==> src/rtl/npc_pred_ctrl_if.sv <==
// Next-PC / branch-prediction control bundle between the fetch/decode/execute datapath and npc_pred_ctrl.
// The master side is the datapath. The slave side is the controller.
interface npc_pred_ctrl_if;
  logic [31:0] PC_IF;
  logic [31:0] PC_pred_IF;
  logic        PC_pred_en_IF;
  logic        stall_IF;
  logic        stall_ID;
  logic        stall_EX;
  logic        jal_ID;
  logic [31:0] jal_target_ID;
  logic [31:0] PC_EX;
  logic        br_op_EX;
  logic        br_EX;
  logic [31:0] br_target_EX;
  logic        jalr_EX;
  logic [31:0] jalr_target_EX;
  logic [31:0] PC_next;
  logic        flush_ID;
  logic        flush_EX;
  logic        PC_pred_en_EX;
  logic [31:0] PC_pred_EX;
  logic [31:0] redirect_ex_cnt;
  logic [31:0] redirect_id_cnt;

  modport master (
    output PC_IF, PC_pred_IF, PC_pred_en_IF, stall_IF, stall_ID, stall_EX,
           jal_ID, jal_target_ID, PC_EX, br_op_EX, br_EX, br_target_EX,
           jalr_EX, jalr_target_EX,
    input  PC_next, flush_ID, flush_EX, PC_pred_en_EX, PC_pred_EX,
           redirect_ex_cnt, redirect_id_cnt
  );

  modport slave (
    input  PC_IF, PC_pred_IF, PC_pred_en_IF, stall_IF, stall_ID, stall_EX,
           jal_ID, jal_target_ID, PC_EX, br_op_EX, br_EX, br_target_EX,
           jalr_EX, jalr_target_EX,
    output PC_next, flush_ID, flush_EX, PC_pred_en_EX, PC_pred_EX,
           redirect_ex_cnt, redirect_id_cnt
  );
endinterface

==> src/rtl/npc_pred_ctrl.sv <==
// Next-PC selection with the BTB prediction carried through ID/EX.
// It resolves JALR, branch mispredicts and JAL redirects, generates flushes, and counts redirects.
module npc_pred_ctrl #(
  parameter logic [31:0] RESET_PC = 32'h0000_0000
) (
  input  logic           clk,
  input  logic           rst,
  npc_pred_ctrl_if.slave bus
);

  logic        id_en;
  logic [31:0] id_tgt;
  logic        ex_en;
  logic [31:0] ex_tgt;
  logic        mp_ex;
  logic        ex_redir;
  logic        rd_id;
  logic        id_redir;
  logic [31:0] ex_correct;
  logic [31:0] ex_cnt;
  logic [31:0] id_cnt;

  // A taken branch that was predicted taken can still mispredict on the target.
  assign mp_ex = bus.br_op_EX &
                 ((bus.br_EX != ex_en) |
                  (bus.br_EX & ex_en & (ex_tgt != bus.br_target_EX)));
  assign ex_correct = bus.br_EX ? bus.br_target_EX : bus.PC_EX + 32'd4;
  assign ex_redir   = bus.jalr_EX | mp_ex;
  assign rd_id      = bus.jal_ID & ~(id_en & (id_tgt == bus.jal_target_ID));
  assign id_redir   = rd_id & ~ex_redir;

  always_comb begin
    bus.PC_next = bus.PC_IF + 32'd4;
    if (rst)                    bus.PC_next = RESET_PC;
    else if (bus.jalr_EX)       bus.PC_next = bus.jalr_target_EX;
    else if (mp_ex)             bus.PC_next = ex_correct;
    else if (rd_id)             bus.PC_next = bus.jal_target_ID;
    else if (bus.stall_IF)      bus.PC_next = bus.PC_IF;
    else if (bus.PC_pred_en_IF) bus.PC_next = bus.PC_pred_IF;
  end

  assign bus.flush_ID        = ~rst & (ex_redir | id_redir);
  assign bus.flush_EX        = ~rst & ex_redir;
  assign bus.PC_pred_en_EX   = ex_en;
  assign bus.PC_pred_EX      = ex_tgt;
  assign bus.redirect_ex_cnt = ex_cnt;
  assign bus.redirect_id_cnt = id_cnt;

  always_ff @(posedge clk or posedge rst) begin
    if (rst) begin
      id_en  <= 1'b0;
      id_tgt <= 32'd0;
    end else if (bus.flush_ID) begin
      id_en  <= 1'b0;
      id_tgt <= 32'd0;
    end else if (!bus.stall_ID) begin
      id_en  <= bus.PC_pred_en_IF;
      id_tgt <= bus.PC_pred_IF;
    end
  end

  // When ID is frozen but EX advances, a bubble enters EX so the held ID entry is not duplicated.
  always_ff @(posedge clk or posedge rst) begin
    if (rst) begin
      ex_en  <= 1'b0;
      ex_tgt <= 32'd0;
    end else if (bus.flush_EX) begin
      ex_en  <= 1'b0;
      ex_tgt <= 32'd0;
    end else if (!bus.stall_EX) begin
      if (bus.stall_ID) begin
        ex_en  <= 1'b0;
        ex_tgt <= 32'd0;
      end else begin
        ex_en  <= id_en;
        ex_tgt <= id_tgt;
      end
    end
  end

  always_ff @(posedge clk or posedge rst) begin
    if (rst) begin
      ex_cnt <= 32'd0;
      id_cnt <= 32'd0;
    end else begin
      if (ex_redir) ex_cnt <= ex_cnt + 32'd1;
      if (id_redir) id_cnt <= id_cnt + 32'd1;
    end
  end

endmodule

==> src/flat_wrapper.sv <==
// flat-port wrapper written by rule: the top's interface ports become plain ports
module npc_pred_ctrl_flat 
#(
  parameter logic [31:0] RESET_PC = 32'h0000_0000
)
  (clk, rst, bus_PC_IF, bus_PC_pred_IF, bus_PC_pred_en_IF, bus_stall_IF, bus_stall_ID, bus_stall_EX, bus_jal_ID, bus_jal_target_ID, bus_PC_EX, bus_br_op_EX, bus_br_EX, bus_br_target_EX, bus_jalr_EX, bus_jalr_target_EX, bus_PC_next, bus_flush_ID, bus_flush_EX, bus_PC_pred_en_EX, bus_PC_pred_EX, bus_redirect_ex_cnt, bus_redirect_id_cnt);
  npc_pred_ctrl_if bus_i ();
  input  logic clk;
  input  logic rst;
  input wire logic [$bits(bus_i.PC_IF)-1:0] bus_PC_IF;
  input wire logic [$bits(bus_i.PC_pred_IF)-1:0] bus_PC_pred_IF;
  input wire logic [$bits(bus_i.PC_pred_en_IF)-1:0] bus_PC_pred_en_IF;
  input wire logic [$bits(bus_i.stall_IF)-1:0] bus_stall_IF;
  input wire logic [$bits(bus_i.stall_ID)-1:0] bus_stall_ID;
  input wire logic [$bits(bus_i.stall_EX)-1:0] bus_stall_EX;
  input wire logic [$bits(bus_i.jal_ID)-1:0] bus_jal_ID;
  input wire logic [$bits(bus_i.jal_target_ID)-1:0] bus_jal_target_ID;
  input wire logic [$bits(bus_i.PC_EX)-1:0] bus_PC_EX;
  input wire logic [$bits(bus_i.br_op_EX)-1:0] bus_br_op_EX;
  input wire logic [$bits(bus_i.br_EX)-1:0] bus_br_EX;
  input wire logic [$bits(bus_i.br_target_EX)-1:0] bus_br_target_EX;
  input wire logic [$bits(bus_i.jalr_EX)-1:0] bus_jalr_EX;
  input wire logic [$bits(bus_i.jalr_target_EX)-1:0] bus_jalr_target_EX;
  output wire logic [$bits(bus_i.PC_next)-1:0] bus_PC_next;
  output wire logic [$bits(bus_i.flush_ID)-1:0] bus_flush_ID;
  output wire logic [$bits(bus_i.flush_EX)-1:0] bus_flush_EX;
  output wire logic [$bits(bus_i.PC_pred_en_EX)-1:0] bus_PC_pred_en_EX;
  output wire logic [$bits(bus_i.PC_pred_EX)-1:0] bus_PC_pred_EX;
  output wire logic [$bits(bus_i.redirect_ex_cnt)-1:0] bus_redirect_ex_cnt;
  output wire logic [$bits(bus_i.redirect_id_cnt)-1:0] bus_redirect_id_cnt;
  assign bus_i.PC_IF = bus_PC_IF;
  assign bus_i.PC_pred_IF = bus_PC_pred_IF;
  assign bus_i.PC_pred_en_IF = bus_PC_pred_en_IF;
  assign bus_i.stall_IF = bus_stall_IF;
  assign bus_i.stall_ID = bus_stall_ID;
  assign bus_i.stall_EX = bus_stall_EX;
  assign bus_i.jal_ID = bus_jal_ID;
  assign bus_i.jal_target_ID = bus_jal_target_ID;
  assign bus_i.PC_EX = bus_PC_EX;
  assign bus_i.br_op_EX = bus_br_op_EX;
  assign bus_i.br_EX = bus_br_EX;
  assign bus_i.br_target_EX = bus_br_target_EX;
  assign bus_i.jalr_EX = bus_jalr_EX;
  assign bus_i.jalr_target_EX = bus_jalr_target_EX;
  assign bus_PC_next = bus_i.PC_next;
  assign bus_flush_ID = bus_i.flush_ID;
  assign bus_flush_EX = bus_i.flush_EX;
  assign bus_PC_pred_en_EX = bus_i.PC_pred_en_EX;
  assign bus_PC_pred_EX = bus_i.PC_pred_EX;
  assign bus_redirect_ex_cnt = bus_i.redirect_ex_cnt;
  assign bus_redirect_id_cnt = bus_i.redirect_id_cnt;
  npc_pred_ctrl #(.RESET_PC(RESET_PC)) u_core (.clk(clk), .rst(rst), .bus(bus_i));
endmodule
==> config.mk <==
export PLATFORM = ihp-sg13g2
export DESIGN_NAME = npc_pred_ctrl_flat
export DESIGN_NICKNAME = d
export VERILOG_FILES = /design/src/rtl/npc_pred_ctrl_if.sv /design/src/rtl/npc_pred_ctrl.sv /design/src/flat_wrapper.sv
export SDC_FILE = /design/constraint.sdc
export NUM_CORES = 1
export LEC_CHECK = 0
export ABC_AREA = 1
export BUFFER_PORTS_ARGS = -buffer_cell sg13g2_buf_1
export CAP_MARGIN = 40
export CORE_ASPECT_RATIO = 0.75
export CORE_MARGIN = 18
export CORE_UTILIZATION = 43
export CTS_CLUSTER_DIAMETER = 30
export DETAILED_ROUTE_END_ITERATION = 10
export HOLD_SLACK_MARGIN = 0.02
export PLACE_DENSITY = 0.68
export SYNTH_ARGS = -nofsm -noshare
export SYNTH_HDL_FRONTEND = slang
export SYNTH_SLANG_ARGS = --single-unit
==> constraint.sdc <==
create_clock -name clk -period 4.95 [get_ports clk]
set_input_delay 1.2375 -clock clk [delete_from_list [all_inputs] [get_ports clk]]
set_output_delay 1.2375 -clock clk [all_outputs]
set_load 0.01 [all_outputs]
### Yosys cells after proc, flatten, opt, wreduce, memory -nomap -nowiden

Index checks and enable logic that the tools add are counted.

| storage, ports and cells | value |
|---|---|
| flip-flop bits (word level) | 130 |
| bits of input ports | 202 |
| output and inout bits | 131 |
| word-level logic and storage cells | 46 |

| operators by class | value |
|---|---|
| add/subtract/negate cells | 4 |
| equality and inequality tests | 5 |
| muxes and demuxes | 17 |
| bitwise gates (word level) | 14 |

Operators with widths:

| cell | number |
|---|---|
| 32-bit 2-to-1 mux | 12 |
| 32-bit by 1-bit adder with 32-bit output, second input constant | 2 |
| 32-bit by 3-bit adder with 32-bit output, second input constant | 2 |
| 32-bit equality test | 1 |
| 32-bit != test | 1 |
| 1-bit AND | 8 |
| 1-bit 2-to-1 mux | 5 |
| 2-bit by 1-bit != test with 1-bit output, second input constant | 2 |
| 1-bit NOT | 3 |
| 1-bit bitwise OR | 3 |
| 1-bit != test | 1 |

### Longest topological paths before layout

Gate-level depths: netlist (run 1).

| logic depth | value |
|---|---|
| word-level depth | 10 |
| depth in mapped cells | 20 |
| gate-level depth less buffers | 19 |

### Worst setup path before layout (run 1)

OpenSTA, ideal clock, no wires.

| timing | value |
|---|---|
| kind | input to output |
| start point | input rst |
| end point | output bus_PC_next[0] |
| data arrival time | 3764 ps |
| required time | 3713 ps |
| setup slack | -52 ps |
| stages | 5 |
| path buffers | 1 |
| cells stage by stage | inv_1 > buf_1 > o21ai_1 > a21o_1 > a221oi_1 |

| on the way | value |
|---|---|
| word-level cells in the longest chain between the ends | 1 |

RTL lines:

| element | line | source |
|---|---|---|
| from (decl) | flat_wrapper.sv:9 | `input logic rst;` |
| 32-bit 2-to-1 mux | npc_pred_ctrl.sv:34 | `if (rst) bus.PC_next = RESET_PC;` |
| to (decl) | flat_wrapper.sv:24 | `output wire logic [$bits(bus_i.PC_next)-1:0] bus_PC_next;` |

No other way between the ends.

### Final worst setup path (run 1)

| timing | value |
|---|---|
| start point | input bus_PC_IF[4] |
| end point | output bus_PC_next[31] |

| on the way | value |
|---|---|
| word-level cells in the longest chain between the ends | 7 |

RTL lines:

| element | line | source |
|---|---|---|
| from (decl) | flat_wrapper.sv:10 | `input wire logic [$bits(bus_i.PC_IF)-1:0] bus_PC_IF;` |
| 32-bit by 3-bit adder with 32-bit output | npc_pred_ctrl.sv:33 | `bus.PC_next = bus.PC_IF + 32'd4;` |
| 32-bit 2-to-1 mux | npc_pred_ctrl.sv:39 | `else if (bus.PC_pred_en_IF) bus.PC_next = bus.PC_pred_IF;` |
| 32-bit 2-to-1 mux | npc_pred_ctrl.sv:38 | `else if (bus.stall_IF) bus.PC_next = bus.PC_IF;` |
| 32-bit 2-to-1 mux | npc_pred_ctrl.sv:37 | `else if (rd_id) bus.PC_next = bus.jal_target_ID;` |
| 32-bit 2-to-1 mux | npc_pred_ctrl.sv:36 | `else if (mp_ex) bus.PC_next = ex_correct;` |
| 32-bit 2-to-1 mux | npc_pred_ctrl.sv:35 | `else if (bus.jalr_EX) bus.PC_next = bus.jalr_target_EX;` |
| 32-bit 2-to-1 mux | npc_pred_ctrl.sv:34 |  |

No other way between the ends.

==> run_results.csv, run 1 <==
group,metric,value,unit
setup_path,reg2regPathDepth,16,
route,drc,0,
timing,fin_crit_sh,0.986,
power_and_ir_drop,p_clk_frac,0.405,
route,antenna_viol_nets_final,0,
place,placedCellCount,1585,
setup_path,worstSetupEndpointType,"output port",
place,numPortBuffers,332,
route,detail_route.first_pass.iterations,5,
floorplanning,design.die.area,0.0525,mm^2
clock_tree,cts_num_sinks,130,
clock_tree,total_cts_buffers,49,
route,drtIter0Drc,634,
setup_path,critical_path.cell_chain,"buf_16, nand3_1, nor3_2, nand4_1, nor3_2, nand4_1, nor3_2, nand4_1, buf_2, nor3_2, nand4_1, buf_4, nor3_2, nand2_2, nand2b_2, nand3_1, nand2_1, nand2_2, nor2b_2, buf_2",
place,gpl.final_weighted_congestion,0.596,
min_path,holdCritPathClass,"register to register",
clock_tree,clk_pin_slew_worst_paths,0.02,ns
grt,grt_pass1_vias,9972,
grt,antenna_found_initial,0,
floorplanning,tap-cell-count,0,
cells_and_area,syn_to_final_growth,28.0,%
floorplanning,core-area,0.0361,mm^2
grt,track_usage,0.126,
place,place_hpwl,45000,um
power_and_ir_drop,pwr_density_cell,163,mW/mm^2
timing,slew-limit-headroom,0.860,
min_path,worst_hold_path.num_cells,1,
setup_path,crit_path_frequent_cell,"nor3_2",
clock_tree,cts_tree,"done",
timing,drv_slew,0,
timing,drv_fanout,1,
floorplanning,io_pins,333,
clock_tree,cts.hold.buffers_added,0,
timing,fin_skew,0.00814,ns
outcome,violations,"max-fanout violations",
power_and_ir_drop,power.internal,2.64,mW
timing,clock.fmax,0.205,GHz
floorplanning,std_cell_rows,43,
setup_path,cpLargestDelayFamily,"simple AND/OR/NAND/NOR gates",
floorplanning,die_y,203,um
grt,grt_pass1_wl,74000,um
synthesis,yosys_warnings,1,
timing,tightest_slew,0.350,ns
cells_and_area,layout-drive-gt1-share,0.0541,
timing,timing.final.crit_period,4.88,ns
route,wire_per_inst,31.6,um
setup_path,cpMaxStageDelayCell,"nand4_1",
setup_path,crit_type,"primary input to output port",
cells_and_area,final_net_count,1865,
setup_path,critical_path_arrival,3.64,ns
setup_path,critical_path_buf_inv_count,4,
synthesis,synth_cells,1219,
synthesis,synth_seq_cells,130,
timing,setup_violations,0,
cells_and_area,n_antenna_cell,0,
timing,timing_hold_violations_final,0,
synthesis,synthesized_netlist_net_count,1421,
synthesis,postSynthAreaPerCell,13.1,um^2
synthesis,synth_cell_type_count,31,
route,route.final.wire_length,52500,um
outcome,run_status,"complete, but fails checks",
floorplanning,floorplan.initialDensity,0.443,
grt,grt_start_max_net_pins,17,
power_and_ir_drop,power_frac_comb,0.123,
setup_path,critical_path_cell_count,20,
power_and_ir_drop,seq_power_share,0.472,
clock_tree,clock_latency,0.37,ns
clock_tree,clock_tree.htree_level_count,5,
clock_tree,cts_max_path_buffers,3,
power_and_ir_drop,power.ir.vdd_worst,5.80,mV
grt,grt-ovfl-total,0,
setup_path,cp_slowest_stage_delay,0.19,ns
timing,unrepaired_setup_endpoints_after_global_routing,"true",
route,vias,9997,
cells_and_area,finalNonFillerCells,1663,
setup_path,cp.required,3.71,ns
power_and_ir_drop,power_leakage,1070,nW
run,cap_viol_max_count,0,
power_and_ir_drop,switching_share,0.211,
floorplanning,die_w,259,um
clock_tree,cts_root_buf,"buf_8",
power_and_ir_drop,net_load_switching_power,707,uW
setup_path,timing.critical_path.fanout_max,4,
setup_path,startpoint_type,"primary input",
cells_and_area,final_core_utilization,0.566,
synthesis,cell_area_after_technology_mapping,0.0160,mm^2
route,vias_per_cell,6.01,
synthesis,portion_of_the_post_synthesis_area_used_by_sequential_elements,0.398,
sequential cells by signal, indices dropped and copies added (netlist names):
register                    cells
u_core.bus.PC_pred_EX          32
u_core.bus.PC_pred_en_EX        1
u_core.id_en                    1
u_core.bus.redirect_id_cnt     32
u_core.bus.redirect_ex_cnt     32
u_core.id_tgt                  32
layout by cell type (no fill, tap or decap), types with 10 or more instances in the layout:
master    instances
nand2b_1         22
xor2_1           25
nand4_1          40
buf_1           439
buf_8            35
nor3_2           12
a21oi_1          90
o21ai_1         118
nand2_2          10
nand2_1         149
a221oi_1         24
inv_1           176
buf_16           17
a22oi_1          31
nor2b_1          26
xnor2_1          53
nor3_1           24
nand3_1          90
dfrbpq_1        130
nor4_1           15
nor2_1           97
cell usage after synthesis, drive strengths merged:
cell / number / area share
inv: 174 / 0.059
nand2: 159 / 0.074
dfrbpq: 130 / 0.40
o21ai: 118 / 0.067
nor2: 99 / 0.045
a21oi: 91 / 0.052
nand3: 90 / 0.051
buf: 56 / 0.027
xnor2: 53 / 0.048
nand4: 40 / 0.027
nor3: 36 / 0.025
a22oi: 31 / 0.021
nor2b: 29 / 0.017
xor2: 25 / 0.023
a221oi: 24 / 0.022
nand2b: 24 / 0.014
nor4: 16 / 0.012
a21o: 9 / 0.0072
and2: 6 / 0.0034
and3: 6 / 0.0048
or2: 2 / 0.0011
or3: 1 / 0.00079
through the flow:
| step | total power [mW] | TNS [ns] | setup slack (ns) | hold slack, ns | area [um^2] |
|---|---|---|---|---|---|
| 2_1_floorplan | 1.79 | 0 | 0.587 | 0.281 | 16000 |
| 3_3_place_gp | 1.99 | 0 | 0.0891 | 0.268 | 18600 |
| 3_5_place_dp | 1.99 | -0.0238 | -0.0152 | 0.272 | 18600 |
| 4_1_cts | 3.34 | 0 | 0.0335 | 0.279 | 20200 |
| 5_1_grt | 3.45 | -0.259 | -0.0881 | 0.289 | 20500 |
| 6_report | 3.34 | 0 | 0.0710 | 0.276 | 20500 |
power by group through the flow:
stage | Combinational, mW | Clock [mW] | Sequential [mW]
final | 0.411 | 1.35 | 1.58
after detailed placement | 0.402 | 0 | 1.59
after floorplan | 0.198 | 0 | 1.60
after CTS | 0.404 | 1.36 | 1.58
after global placement | 0.398 | 0 | 1.59
after global routing | 0.451 | 1.41 | 1.59
final cells by class:
type	instances	area, um^2
Timing Repair Buffer	449	3360
Inverter	174	947
Multi-Input combinational cell	859	8260
Clock buffer	49	1500
Sequential cell	130	6370
Clock inverter	2	10.9
Fill cell	2102	15700
final timing paths:
path / from / endpoint / slack (ns)
worst max register to register: u_core.bus.PC_pred_EX[25]$_DFFE_PP0P_ / u_core.bus.redirect_id_cnt[13]$_DFFE_PP0P_ / 1.96
worst min-delay path: u_core.bus.redirect_id_cnt[31]$_DFFE_PP0P_ / u_core.bus.redirect_id_cnt[31]$_DFFE_PP0P_ / 0.28
max in group asynchronous: rst / u_core.bus.redirect_ex_cnt[29]$_DFFE_PP0P_ / 2.45
worst max-delay path: bus_PC_IF[4] / bus_PC_next[31] / 0.07
worst min register to register: u_core.bus.redirect_id_cnt[31]$_DFFE_PP0P_ / u_core.bus.redirect_id_cnt[31]$_DFFE_PP0P_ / 0.28
min in group asynchronous: rst / u_core.id_tgt[8]$_DFFE_PP0P_ / 1.40
routing by layer:
metal	wire length (um)	global-route usage
Metal2	23300	0.268
Metal3	26800	0.235
Metal4	2390	0.00412
Metal5	54	0
repair_timing:
action / CTS / global route
pin swaps: 1 / 19
endpoints found under the hold margin: 0 / 0
resized for setup: 0 / 15
gates cloned: 0 / 0
setup buffers: 2 / 25
endpoints found under the setup margin: 2 / 8
cell families (layout without fill, tap and decap cells):
logic type             after synthesis  in the layout  share of synthesized area
XOR/XNOR                            78             78                     0.0708
AO/OA/AOI/OAI                      273            273                      0.169
flip-flops                         130            130                      0.398
AND/OR/NAND/NOR                    508            508                      0.276
buffers and inverters              230            674                     0.0863
Power figures use the tool's default switching activity.
==> inputs of run 2 (changes only) <==
--- a/config.mk
+++ b/config.mk
@@ -13,6 +13,7 @@
 export CORE_UTILIZATION = 43
 export CTS_CLUSTER_DIAMETER = 30
 export DETAILED_ROUTE_END_ITERATION = 10
+export GPL_TIMING_DRIVEN = 0
 export HOLD_SLACK_MARGIN = 0.02
 export PLACE_DENSITY = 0.68
 export SYNTH_ARGS = -nofsm -noshare
==> constraint.sdc (replaced) <==
create_clock -name clk -period 3.9 [get_ports clk]
set_input_delay 0.975 -clock clk [delete_from_list [all_inputs] [get_ports clk]]
set_output_delay 0.975 -clock clk [all_outputs]
set_load 0.01 [all_outputs]
==> run 2 against run 1 <==
Against the previous run:
- the run ends with max-fanout violations, negative setup slack unresolved
- worst setup slack worse by 0.32 ns
- clock skew increased by 0.015 ns
- utilization is 4.0 points higher
- die area is the same
==> run_results.csv, run 2 (synthesis results as in run 1) <==
group,metric,value,unit
floorplanning,die_y,203,um
setup_path,cpMaxStageDelayCell,"nand4_1",
grt,grt_start_max_net_pins,17,
setup_path,critical_path_arrival,3.17,ns
timing,drv_slew,0,
setup_path,critical_path.cell_chain,"buf_16, nand3_1, nor3_2, nand4_1, buf_4, nor3_2, nand4_1, buf_1, nor3_2, nand4_1, nor3_2, nand4_1, buf_4, nor3_2, nand2_2, nand2b_2, nand3_1, nand2_2, nand2_2, nor2b_2, buf_2",
timing,postLayoutSetupSlackWorst,-0.249,ns
place,numPortBuffers,328,
cells_and_area,syn_to_final_growth,37.1,%
setup_path,crit_path_frequent_cell,"nor3_2",
floorplanning,die_w,259,um
cells_and_area,area_occupied_by_multi_input_gates,0.00851,mm^2
timing,fin_crit_sh,1.06,
grt,track_usage,0.141,
timing,timing.final.crit_period,4.15,ns
cells_and_area,final_cell_mix,"buf_1, inv_1, nand2_1, dfrbpq_1, o21ai_1",
floorplanning,std_cell_rows,43,
setup_path,worstSetupEndpointType,"output port",
floorplanning,design.die.area,0.0525,mm^2
floorplanning,floorplan.initialDensity,0.443,
timing,timing_hold_violations_final,0,
cells_and_area,final_net_count,1985,
place,gpl.final_weighted_congestion,0.592,
route,detail_route.first_pass.iterations,5,
outcome,violations,"max-fanout violations, negative setup slack",
place,pre_cts_ws,-0.640,ns
floorplanning,core-area,0.0361,mm^2
setup_path,cpLargestDelayFamily,"simple AND/OR/NAND/NOR gates",
clock_tree,cts_root_buf,"buf_8",
cells_and_area,layout-drive-gt1-share,0.110,
grt,grt_pass1_wl,82300,um
timing,fin_skew,0.0234,ns
grt,grt_pass1_vias,10752,
power_and_ir_drop,power.ir.vdd_worst,11.4,mV
timing,drv_fanout,1,
timing,unrepaired_setup_endpoints_after_global_routing,"true",
route,drtIter0Drc,750,
outcome,run_status,"complete, but fails checks",
cells_and_area,final.fill_count,2015,
timing,final.setup.tns,-1.96,ns
setup_path,timing.critical_path.fanout_max,4,
route,antenna_viol_nets_final,0,
clock_tree,cts_tree,"done",
timing,tightest_slew,0.318,ns
setup_path,cp.required,2.92,ns
floorplanning,io_pins,333,
power_and_ir_drop,power_leakage,1010,nW
place,place_hpwl,46900,um
grt,antenna_found_initial,0,
floorplanning,tap-cell-count,0,
cells_and_area,seqCellArea,0.00637,mm^2
route,vias_per_cell,6.06,
setup_path,startpoint_type,"primary input",
clock_tree,cts.hold.buffers_added,0,
place,placedCellCount,1617,
cells_and_area,mostFrequentLayoutCell,"buf_1",
power_and_ir_drop,design_power_total,4.29,mW
setup_path,cp_slowest_stage_delay,0.19,ns
clock_tree,clk_pin_slew_worst_paths,0.02,ns
timing,clock.fmax,0.241,GHz
route,wire_per_inst,32.4,um
cells_and_area,final_core_utilization,0.607,
setup_path,critical_path_buf_inv_count,5,
clock_tree,clock_tree.htree_level_count,5,
clock_tree,clock_latency,0.38,ns
run,cap_viol_max_count,0,
power_and_ir_drop,pwr_density_cell,196,mW/mm^2
clock_tree,total_cts_buffers,49,
timing,slew-limit-headroom,0.873,
clock_tree,cts_num_sinks,130,
grt,grt-ovfl-total,0,
clock_tree,cts_max_path_buffers,3,
route,drc,0,
cells_and_area,n_antenna_cell,0,
setup_path,crit_type,"primary input to output port",
route,vias,10804,
cells_and_area,finalNonFillerCells,1783,
min_path,holdCritPathClass,"register to register",
timing,setup_violations,13,
route,route.final.wire_length,57700,um
[run 2: final timing paths]
check / startpoint / to / slack (ns) / cells past startpoint
setup / recovery: bus_PC_IF[4] / bus_PC_next[31] / -0.25 / 21
hold / removal: u_core.bus.redirect_ex_cnt[31]$_DFFE_PP0P_ / u_core.bus.redirect_ex_cnt[31]$_DFFE_PP0P_ / 0.27 / 1
max in group asynchronous: rst / u_core.bus.redirect_ex_cnt[11]$_DFFE_PP0P_ / 1.87 / 7
setup reg to reg: u_core.bus.PC_pred_EX[17]$_DFFE_PP0P_ / u_core.bus.redirect_ex_cnt[23]$_DFFE_PP0P_ / 1.26 / 18
min in group asynchronous: rst / u_core.bus.PC_pred_EX[15]$_DFFE_PP0P_ / 1.40 / 5
hold reg to reg: u_core.bus.redirect_ex_cnt[31]$_DFFE_PP0P_ / u_core.bus.redirect_ex_cnt[31]$_DFFE_PP0P_ / 0.27 / 1
[run 2: where the power goes]
group / total (mW) / switching, mW / internal (mW)
clock network: 1.72 / 0.504 / 1.22
registers: 2.00 / 0.0645 / 1.94
logic: 0.568 / 0.348 / 0.220
[run 2: repair_timing]
action	CTS	global route
setup buffers	183	37
setup endpoints to repair	27	30
resized for setup	90	51
cloned	0	0
hold endpoints to repair	0	0
pin swaps	58	58
[run 2: layout make-up]
cell class,instances,share of cell area
Buffer,54,0.0195
Clock buffer,49,0.0687
Clock inverter,2,0.000497
Inverter,174,0.0440
Multi-Input combinational cell,859,0.389
Sequential cell,130,0.291
Timing Repair Buffer,515,0.188
[run 2: stage by stage]
step	area, um^2	hold WS, ns
after floorplan	16000	0.281
after global placement	18400	0.267
after detailed placement	18900	0.267
after CTS	21900	0.277
after global routing	21900	0.281
final	21900	0.274
[run 2: metal layers]
metal / wire [um] / GRT usage / vias up
Metal1: - / - / 5336
Metal2: 26400 / 0.322 / 4927
Metal5: 298 / 0.00206 / -
Metal3: 27300 / 0.240 / 525
Metal4: 3750 / 0.00590 / 16
==> inputs of run 3 (changes only) <==
==> constraint.sdc (replaced) <==
create_clock -name clk -period 3.9 [get_ports clk]
set_input_delay 0.975 -clock clk [delete_from_list [all_inputs] [get_ports clk]]
set_output_delay 0.975 -clock clk [all_outputs]
set_load 0.005 [all_outputs]
==> run 3 against run 2 <==
Against the previous run:
- the flow still finishes with violations (max-fanout violations, negative setup slack)
- sequential cell count stayed put
- clock-buffer cell count stayed put
- non-clock buffer count unchanged
- largest power group unchanged
==> run_results.csv, run 3 (synthesis results as in run 1) <==
group,metric,value,unit
grt,grt_start_max_net_pins,17,
timing,slew-limit-headroom,0.870,
timing,unrepaired_setup_endpoints_after_global_routing,"true",
setup_path,cp_slowest_stage_delay,0.29,ns
setup_path,critical_path_arrival,3.24,ns
route,drc,0,
setup_path,worstSetupEndpointType,"output port",
cells_and_area,syn_to_final_growth,36.3,%
timing,setup_violations,15,
setup_path,timing.reg2reg.setup_slack,1.24,ns
setup_path,cp.required,2.92,ns
cells_and_area,seqCellArea,0.00637,mm^2
route,wire_per_inst,32.4,um
clock_tree,clock_latency,0.38,ns
timing,tightest_slew,0.326,ns
clock_tree,cts_tree,"done",
clock_tree,cts_num_sinks,130,
clock_tree,cts_max_path_buffers,3,
setup_path,timing.critical_path.fanout_max,3,
timing,fin_crit_sh,1.08,
timing,timing_hold_violations_final,0,
timing,postLayoutSetupSlackWorst,-0.311,ns
place,place_hpwl,46900,um
cells_and_area,area_occupied_by_multi_input_gates,0.00849,mm^2
power_and_ir_drop,switching_share,0.210,
floorplanning,tap-cell-count,0,
floorplanning,floorplan.initialDensity,0.443,
power_and_ir_drop,pwr_density_cell,196,mW/mm^2
setup_path,critical_path_cell_count,25,
setup_path,startpoint_type,"primary input",
route,detail_route.first_pass.iterations,5,
grt,antenna_found_initial,0,
setup_path,reg2reg_from,"u_core.bus.PC_pred_EX[17]$_DFFE_PP0P_",
clock_tree,cts_root_buf,"buf_8",
setup_path,r2r_end,"u_core.bus.redirect_ex_cnt[23]$_DFFE_PP0P_",
place,gpl.final_weighted_congestion,0.592,
min_path,worst_hold_path.num_cells,1,
min_path,holdCritPathClass,"register to register",
power_and_ir_drop,seq_power_share,0.469,
floorplanning,die_y,203,um
run,cap_viol_max_count,0,
grt,track_usage,0.141,
cells_and_area,finalNonFillerCells,1783,
clock_tree,total_cts_buffers,49,
grt,grt-ovfl-total,0,
power_and_ir_drop,net_load_switching_power,898,uW
floorplanning,core-area,0.0361,mm^2
clock_tree,clock_tree.htree_level_count,5,
cells_and_area,mostFrequentLayoutCell,"buf_1",
cells_and_area,final.fill_count,2038,
grt,grt_pass1_vias,10732,
setup_path,reg2regPathDepth,18,
clock_tree,clk_pin_slew_worst_paths,0.02,ns
timing,timing.final.crit_period,4.21,ns
route,vias,10899,
floorplanning,design.die.area,0.0525,mm^2
floorplanning,die_w,259,um
cells_and_area,final_net_count,1985,
power_and_ir_drop,power.ir.vdd_worst,11.5,mV
timing,clock.fmax,0.237,GHz
cells_and_area,final_core_utilization,0.603,
power_and_ir_drop,power_leakage,1010,nW
outcome,run_status,"complete, but fails checks",
timing,fin_skew,0.0232,ns
min_path,hold_end,"u_core.bus.redirect_ex_cnt[31]$_DFFE_PP0P_",
outcome,violations,"max-fanout violations, negative setup slack",
cells_and_area,n_antenna_cell,0,
setup_path,cpLargestDelayFamily,"buffers and inverters",
timing,drv_slew,0,
place,numPortBuffers,328,
power_and_ir_drop,power_frac_comb,0.127,
floorplanning,io_pins,333,
power_and_ir_drop,power.internal,3.37,mW
route,drtIter0Drc,750,
clock_tree,cts.hold.buffers_added,0,
power_and_ir_drop,p_clk_frac,0.403,
setup_path,cpMaxStageDelayCell,"a221oi_1",
setup_path,crit_path_frequent_cell,"buf_1",
setup_path,crit_type,"primary input to output port",
power_and_ir_drop,design_power_total,4.27,mW
setup_path,setup.worst_path.start,"bus_PC_EX[2]",
cells_and_area,final_cell_mix,"buf_1, inv_1, nand2_1, dfrbpq_1, o21ai_1",
setup_path,critical_path_buf_inv_count,17,
timing,drv_fanout,1,
grt,grt_pass1_wl,82400,um
cells_and_area,layout-drive-gt1-share,0.100,
place,placedCellCount,1617,
route,antenna_viol_nets_final,0,
min_path,holdCritStartpoint,"u_core.bus.redirect_ex_cnt[31]$_DFFE_PP0P_",
place,pre_cts_ws,-0.626,ns
route,route.final.wire_length,57800,um
route,vias_per_cell,6.11,
floorplanning,std_cell_rows,43,
## run 3: changes by cell type in the layout (fill, tap and decap cells not counted), moves of 2 or more
cell	before	now
buf_2	44	38
a21oi_2	16	14
buf_1	507	517
a21oi_1	75	77
nand2_1	138	141
nor2_1	89	91
buf_8	39	36
nor2_2	10	8
nand2_2	21	18
## run 3: timing repair
action / 4_1_cts / 5_1_grt
gates resized for setup: 63 / 50
pin swaps: 45 / 58
setup buffers: 179 / 39
endpoints found under the setup margin: 27 / 31
## run 3: how the worst max path moves through the flow
stage	endpoint
4_1_cts	bus_PC_next[31]
2_1_floorplan	bus_PC_next[31]
3_3_place_gp	bus_PC_next[29]
3_5_place_dp	bus_PC_next[29]
6_report	bus_PC_next[9]
5_1_grt	bus_PC_next[9]
## run 3: through the flow
step	instance area [um^2]	hold WS, ns	TNS [ns]
finish	21800	0.274	-2.84
global route	21800	0.281	-5.05
CTS	21800	0.277	-2.14
detailed placement	18900	0.267	-8.57
global placement	18400	0.267	-7.89
floorplan	16000	0.264	0
## run 3: layout make-up
cell class,count,share of cell area
Multi-Input combinational cell,859,0.390
Clock inverter,2,0.000500
Inverter,174,0.0441
Sequential cell,130,0.292
Timing Repair Buffer,515,0.185
Buffer,54,0.0197
Clock buffer,49,0.0690
## run 3: power by group through the flow
stage               clock network, mW  registers, mW  logic, mW
floorplan                           0           2.01      0.247
global placement                    0           2.02      0.478
detailed placement                  0           2.02      0.500
CTS                              1.73           2.01      0.526
global route                     1.79           2.02      0.596
finish                           1.72           2.00      0.544
## run 3: layer usage
| metal | wire length, um | vias up | track usage |
|---|---|---|---|
| Metal5 | 362 | - | 0.00166 |
| Metal4 | 3700 | 21 | 0.00623 |
| Metal3 | 27200 | 536 | 0.241 |
| Metal2 | 26500 | 5004 | 0.323 |
| Metal1 | - | 5338 | - |
## run 3: worst register-to-register path, stage by stage, from the launching register on
cell and delay, ns:
dfrbpq_1 0.23, xor2_1 0.16, a221oi_1 0.06, nand4_1 0.06, nor2_1 0.05, nand3_1 0.05, nand2b_1 0.10, nand2_1 0.06
buf_4 0.15, inv_2 0.15, nor2_1 0.23, inv_1 0.09, nor4_1 0.27, nand2_1 0.16, nor2b_1 0.15, nand2_1 0.13
nor3_1 0.21, nand2_1 0.11, xnor2_1 0.10
